[src/rtl/alu_hilo_divider.sv]
// Iterative restoring divider for DIV/DIVU: LO <= quotient, HI <= remainder.
// One quotient bit per cycle, then a sign-fixup cycle, then a one-cycle done pulse.
module alu_hilo_divider #(
    parameter int DATA_W = 32
) (
    input  logic              clock,
    input  logic              reset,
    input  logic              start,
    input  logic              signed_op,
    input  logic              cancel,
    input  logic [DATA_W-1:0] dividend,
    input  logic [DATA_W-1:0] divisor,
    output logic              busy,
    output logic              done,
    output logic [DATA_W-1:0] quotient,
    output logic [DATA_W-1:0] remainder,
    output logic              div_zero
);

    localparam int CNT_W = $clog2(DATA_W);

    // Handshake: start is taken only in IDLE/DONE (sampled with operands); while busy=1
    // start is dropped; done pulses one cycle with results, which then hold until the
    // next accepted start. cancel aborts ITER/FIX without done and without touching results.
    typedef enum logic [1:0] {
        IDLE = 2'd0,
        ITER = 2'd1,
        FIX  = 2'd2,
        DONE = 2'd3
    } state_t;

    state_t state;
    state_t state_nxt;

    logic              accept;
    logic [CNT_W-1:0]  cnt;
    logic [DATA_W-1:0] quo_sh;
    logic [DATA_W-1:0] part;
    logic [DATA_W-1:0] dvsr_mag;
    logic [DATA_W-1:0] dvd_raw;
    logic              q_neg;
    logic              r_neg;
    logic              zero_div;

    logic [DATA_W:0]   part_sh;
    logic [DATA_W:0]   trial;
    logic              borrow;
    logic [DATA_W-1:0] q_fix;
    logic [DATA_W-1:0] r_fix;

    function automatic logic [DATA_W-1:0] magnitude(input logic [DATA_W-1:0] v,
                                                    input logic              is_signed);
        return (is_signed && v[DATA_W-1]) ? -v : v;
    endfunction

    assign accept = start && ((state == IDLE) || (state == DONE));

    always_ff @(posedge clock or posedge reset) begin
        if (reset) begin
            state <= IDLE;
        end else begin
            state <= state_nxt;
        end
    end

    always_comb begin
        state_nxt = state;
        busy      = 1'b0;
        done      = 1'b0;
        case (state)
            IDLE: begin
                if (accept) state_nxt = ITER;
            end
            ITER: begin
                busy = 1'b1;
                if (cancel)                   state_nxt = IDLE;
                else if (cnt == '0)           state_nxt = FIX;
            end
            FIX: begin
                busy      = 1'b1;
                state_nxt = cancel ? IDLE : DONE;
            end
            DONE: begin
                done      = 1'b1;
                state_nxt = accept ? ITER : IDLE;
            end
            default: state_nxt = IDLE;
        endcase
    end

    // Restoring step: shift next dividend bit into the partial remainder and trial-subtract.
    // The partial remainder is always below the divisor, so bit DATA_W of the difference
    // is set exactly when the subtraction borrows.
    always_comb begin
        part_sh = {part, quo_sh[DATA_W-1]};
        trial   = part_sh - {1'b0, dvsr_mag};
        borrow  = trial[DATA_W];
    end

    always_comb begin
        q_fix = q_neg ? -quo_sh : quo_sh;
        r_fix = r_neg ? -part : part;
        if (zero_div) begin
            q_fix = '1;
            r_fix = dvd_raw;
        end
    end

    always_ff @(posedge clock or posedge reset) begin
        if (reset) begin
            cnt      <= '0;
            quo_sh   <= '0;
            part     <= '0;
            dvsr_mag <= '0;
            dvd_raw  <= '0;
            q_neg    <= 1'b0;
            r_neg    <= 1'b0;
            zero_div <= 1'b0;
        end else if (accept) begin
            cnt      <= CNT_W'(DATA_W - 1);
            quo_sh   <= magnitude(dividend, signed_op);
            part     <= '0;
            dvsr_mag <= magnitude(divisor, signed_op);
            dvd_raw  <= dividend;
            q_neg    <= signed_op && (dividend[DATA_W-1] ^ divisor[DATA_W-1]);
            r_neg    <= signed_op && dividend[DATA_W-1];
            zero_div <= (divisor == '0);
        end else if (state == ITER) begin
            part     <= borrow ? part_sh[DATA_W-1:0] : trial[DATA_W-1:0];
            quo_sh   <= {quo_sh[DATA_W-2:0], ~borrow};
            cnt      <= cnt - CNT_W'(1);
        end
    end

    // Results change only on the edge into DONE; a cancel in FIX leaves them untouched.
    always_ff @(posedge clock or posedge reset) begin
        if (reset) begin
            quotient  <= '0;
            remainder <= '0;
            div_zero  <= 1'b0;
        end else if ((state == FIX) && !cancel) begin
            quotient  <= q_fix;
            remainder <= r_fix;
            div_zero  <= zero_div;
        end
    end

endmodule

[config.mk]
export PLATFORM = asap7
export DESIGN_NAME = alu_hilo_divider
export DESIGN_NICKNAME = d
export VERILOG_FILES = /design/src/rtl/alu_hilo_divider.sv
export SDC_FILE = /design/constraint.sdc
export NUM_CORES = 1
export LEC_CHECK = 0
export BUFFER_PORTS_ARGS = -buffer_cell BUFx2_ASAP7_75t_R
export CAP_MARGIN = 10
export CORE_MARGIN = 0.5
export CORE_UTILIZATION = 45
export CORNER = TC
export DETAILED_ROUTE_END_ITERATION = 10
export RECOVER_POWER = 100
export SKIP_CTS_REPAIR_TIMING = 1
export SLEW_MARGIN = 20
export SYNTH_ARGS = -nofsm -noshare
export SYNTH_HDL_FRONTEND = slang
export SYNTH_SLANG_ARGS = --single-unit
[constraint.sdc]
# times in ps, capacitances in fF
create_clock -name clock -period 720 [get_ports clock]
set_input_delay 108 -clock clock [delete_from_list [all_inputs] [get_ports clock]]
set_output_delay 108 -clock clock [all_outputs]
set_load 0.5 [all_outputs]
# Yosys cells after proc, flatten, opt, wreduce, memory -nomap -nowiden
# Cells that the tools add are included.
# word_totals
elab_cells	59
output_inout_bits	67
reg_bits	203
mem_bits_rw	0
inputBits	69
mem_bits_ro	0
memories	0
latchBits	0
# op_classes
div	0
muxes	21
bitwise_logic	2
reduce_logical	13
shifts	0
multipliers	0
magnitude_cmp	0
n_eq_ne	5
add_sub_neg	6
# op_table
operator	n
32-bit 2-to-1 mux	11
32-bit negation	4
33-bit by 32-bit subtractor with 33-bit output	1
32-bit zero test	1
5-bit 2-to-1 mux	2
2-bit 2-to-1 mux	4
2-bit case mux with 4 select lines	1
1-bit logical AND	5
5-bit zero test	1
5-bit by 1-bit subtractor with 5-bit output (second input constant)	1
2-bit == test (second input constant)	2
1-bit 2-to-1 mux	3
3-bit inequality test (second input constant)	1
2-bit by 1-bit == test with 1-bit output (second input constant)	1
2-bit zero test	1
2-bit inequality test (second input constant)	1
2-bit AND reduction	1
2-bit nonzero test	1
2-bit OR reduction	1
1-bit zero test	1
1-bit logical OR	1
1-bit NOT	1
1-bit bitwise XOR	1

# Depth between registers and ports, before layout
# logic_depth
ltp_word	5
ltp_mapped	13
ltp_nobuf	12

# Least setup slack after synthesis
# No wires, ideal clock.
# synth_path
path_kind	input-to-reg
start	input divisor[4]
end	register zero_div
setup_ps	27.3
path_stages	9
slack_ps	180.6
t_required_ps	692.7
arrival_time_ps	512.1
cell_sequence	OR5x1 -> OR5x1 -> OR4x1 -> OR5x1 -> OR4x1 -> OR4x1 -> OR3x1 -> OR3x1 -> OAI21x1
# synth_via
elab_chain_len	1
# synth_rtl
element	line	rtl
start: declaration	12	input logic [DATA_W-1:0] divisor,
32-bit zero test	127	zero_div <= (divisor == '0);
end signal: assignment	127	
end: declaration	43	logic zero_div;
# No other way between the ends.
# A chain may end at the register's enable or synchronous reset.

# Final worst setup path
# layout_path
start	register quo_sh[31]
end	register part[9]
# layout_via
elab_chain_len	4
# layout_rtl
element	line	rtl
start: declaration	37	logic [DATA_W-1:0] quo_sh;
start signal: assignment	121	quo_sh <= magnitude(dividend, signed_op);
start signal: assignment	130	quo_sh <= {quo_sh[DATA_W-2:0], ~borrow};
33-bit by 32-bit subtractor with 33-bit output	96	trial = part_sh - {1'b0, dvsr_mag};
32-bit 2-to-1 mux	129	part <= borrow ? part_sh[DATA_W-1:0] : trial[DATA_W-1:0];
32-bit 2-to-1 mux	128	end else if (state == ITER) begin
32-bit 2-to-1 mux	119	end else if (accept) begin
end signal: assignment	129	
end: declaration	38	logic [DATA_W-1:0] part;
# No other way between the ends. The select of a mux whose other input is x is not followed.

==> results.json <==
{
  "rr_startpoint": "quo_sh[31]",
  "finalHoldViolCount": 0,
  "initial_utilization": 0.454,
  "p_leak_nw": 176,
  "min_from": "cancel",
  "rsz0062_at_grt": "no",
  "r2r_slack_ps": 108,
  "drv.max_cap_violation_count": 1,
  "route.final.wire_length_mm": 4.96,
  "area_of_the_die_um2": 529,
  "groute.layer.m2.usage": 0.282,
  "synthFlopType": "DFFASRHQNx1_ASAP7_75t_R",
  "reg2reg_end": "part[9]",
  "yosys_warnings": 1,
  "post-route-min-period_ps": 612,
  "yosys.area.top_type": "DFFASRHQNx1_ASAP7_75t_R",
  "grt_pass1_wl_mm": 7.58,
  "cp_data_required_time_ps": 793,
  "p_per_area_nw_per_um2": 7150,
  "avgRoutedWirePerCell_um": 2.47,
  "clock_tree.buffer_depth": 3,
  "setup_crit_path_kind": "flip-flop to flip-flop",
  "chipHeight_um": 23.0,
  "portBuffers": 135,
  "m4_usage": 0.0159,
  "violations": "capacitance limit, slew limit",
  "syn-cell-area_um2": 218,
  "clock-root-buffer": "BUFx8_ASAP7_75t_R",
  "grt-ovfl-total": 0,
  "synth_seq_cells": 203,
  "clock_tree_from_tritoncts": "done",
  "status": "finished, violations left",
  "cts_htree_levels": 1,
  "fmax_ghz": 1.63,
  "rows": 81,
  "ios": 136,
  "m3_usage_in_global_routing": 0.223,
  "synth-seq-area-share": 0.353,
  "core_region_area_um2": 479,
  "final.setup.tns_ps": 0,
  "yosys.area.top_type_share": 0.353,
  "area_growth_syn_to_layout_pct": 10.7,
  "detail_route.vias_per_cell": 7.85,
  "syn_area_per_cell_um2": 0.138,
  "worst-slew-pin-transition_ps": 580,
  "maximum_number_of_pins_on_one_net_before_global_route_repair": 121,
  "timing.hold.ws_ps": 41.3,
  "drc_errors": 0,
  "antenna_violating_nets_left": 0,
  "clkTransAtPathRegs_ps": 16,
  "dp_hpwl_mm": 3.61,
  "grt_usage": 0.110,
  "grt.busiest_layer": "M2",
  "slew_headroom": -0.813,
  "fp.dieW_um": 23.0,
  "antenna_cells": 0,
  "power_mw": 1.72,
  "layout_worst_path_cycle_share": 0.850,
  "final_core_util": 0.503,
  "fraction_of_registers_with_async_set_reset": 1.00,
  "drv_slew": 227,
  "layout.nets": 1908,
  "hold_path_end": "state[1]",
  "hold_path_depth": 2,
  "gp_routability_congestion": 0.590,
  "first_global_vias": 13925,
  "worstRegToRegCells": 12,
  "synth.area.top_cells": "DFFASRHQNx1_ASAP7_75t_R 35%, XNOR2x2_ASAP7_75t_R 9.3%, OA21x2_ASAP7_75t_R 5.5%",
  "drt_iter0_markers": 345,
  "timing.critical_path.arrival_ps": 685,
  "clock-skew-final_ps": 9.46,
  "peak_supply_drop_mv": 3.28,
  "vias_after_detailed_routing": 15756,
  "endpoint_kind": "flip-flop",
  "layout_cell_share_with_drive_strength_beyond_1": 0.367,
  "startpoint_type_of_the_worst_setup_path": "flip-flop",
  "drt_pass1_iterations": 4,
  "hold_class": "primary input to flip-flop",
  "clkLatencyLatePin_ps": 85,
  "postSynthCellCount": 1572,
  "cts-buffers-inserted": 14,
  "cp_max_fo": 41,
  "synth.lib_cells_used.distinct": 35,
  "cts.sinks": 203,
  "setup_viol_count_final": 0
}
[critical path: stages, from the launching register on]
cell and delay (ps):
DFFASRHQNx1_ASAP7_75t_R 92, NAND2x1_ASAP7_75t_R 34, FAx1_ASAP7_75t_R 37, INVx1_ASAP7_75t_R 21, MAJx2_ASAP7_75t_R 27, MAJx2_ASAP7_75t_R 24, AO21x1_ASAP7_75t_R 32, AO211x2_ASAP7_75t_R 47
AO211x2_ASAP7_75t_R 37, XNOR2x2_ASAP7_75t_R 55, BUFx2_ASAP7_75t_R 91, OR3x1_ASAP7_75t_R 51, AO32x1_ASAP7_75t_R 30
[layer usage]
layer	wire length [µm]	share of wire
M7	0	0
M6	0	0
M5	108	0.022
M4	375	0.076
M3	2440	0.49
M2	2030	0.41
[registers in the layout, summed over array words and instances (netlist names)]
register   count
remainder     32
part          32
quo_sh        32
zero_div       1
cnt            5
dvsr_mag      32
q_neg          1
r_neg          1
dvd_raw       32
state          2
div_zero       1
quotient      32
[cell usage in the layout (no fill, tap or decap), types with 36 or more instances in the layout]
cell	n
DFFASRHQNx1_ASAP7_75t_R	203
TIEHIx1_ASAP7_75t_R	203
BUFx2_ASAP7_75t_R	144
INVx1_ASAP7_75t_R	138
XNOR2x2_ASAP7_75t_R	126
OA21x2_ASAP7_75t_R	118
NAND2x1_ASAP7_75t_R	115
AO21x1_ASAP7_75t_R	112
AND2x2_ASAP7_75t_R	79
OR3x1_ASAP7_75t_R	61
AND3x1_ASAP7_75t_R	57
OR2x2_ASAP7_75t_R	52
OA211x2_ASAP7_75t_R	48
XOR2x2_ASAP7_75t_R	44
OAI21x1_ASAP7_75t_R	40
AOI22x1_ASAP7_75t_R	38
AO32x1_ASAP7_75t_R	36
[synthesized netlist by cell type (27+ instances only)]
cell                     number
AO32x1_ASAP7_75t_R           36
INVx1_ASAP7_75t_R           138
XNOR2x2_ASAP7_75t_R         126
BUFx2_ASAP7_75t_R           107
AND3x1_ASAP7_75t_R           57
OA211x2_ASAP7_75t_R          48
OA21x2_ASAP7_75t_R          118
AO21x1_ASAP7_75t_R          112
NAND2x1_ASAP7_75t_R         115
OR3x1_ASAP7_75t_R            61
AOI21x1_ASAP7_75t_R          27
OR2x2_ASAP7_75t_R            52
AOI22x1_ASAP7_75t_R          38
XOR2x2_ASAP7_75t_R           44
DFFASRHQNx1_ASAP7_75t_R     203
OAI21x1_ASAP7_75t_R          40
AND2x2_ASAP7_75t_R           79
[cells by family after synthesis]
kind of cell	count (synthesis)	share of synthesized area
compound gates	491	0.262
simple gates	445	0.185
buf+inv	245	0.0636
flops	203	0.353
xor+xnor	170	0.125
fa+ha+maj	17	0.0106
other cells	1	0.000201
[power by group]
group / switching [mW] / internal [mW] / total [mW]
clock: 0.127 / 0.157 / 0.284
combinational: 0.410 / 0.475 / 0.885
sequential: 0.137 / 0.417 / 0.554
total: 0.674 / 1.05 / 1.72
[per-stage QoR]
step | area, µm² | cells | setup WS [ps]
3_3_place_gp | 235 | 1980 | 125
5_1_grt | 241 | 2007 | 90.0
2_1_floorplan | 227 | 1774 | 55.4
4_1_cts | 241 | 2005 | 174
3_5_place_dp | 235 | 1982 | 123
6_report | 241 | 2007 | 108
[worst max path at each step]
stage,from,slack (ps),endpoint
global route,quo_sh[31],90,part[9]
detailed placement,divisor[3],123,dvsr_mag[30]
CTS,quo_sh[31],174,part[3]
finish,quo_sh[31],108,part[9]
floorplan,reset,55,cnt[0]
global placement,divisor[3],125,zero_div
[cell type report]
| class | instances | area [µm²] |
|---|---|---|
| Clock buffer | 21 | 5.32 |
| Clock inverter | 2 | 0.467 |
| Fill cell | 2590 | 239 |
| Inverter | 138 | 6.04 |
| Multi-Input combinational cell | 1123 | 127 |
| Sequential cell | 203 | 77.0 |
| Tap cell | 162 | 4.72 |
| Tie cell | 203 | 8.88 |
| Timing Repair Buffer | 155 | 11.7 |
(Power assumes the default switching activity.)
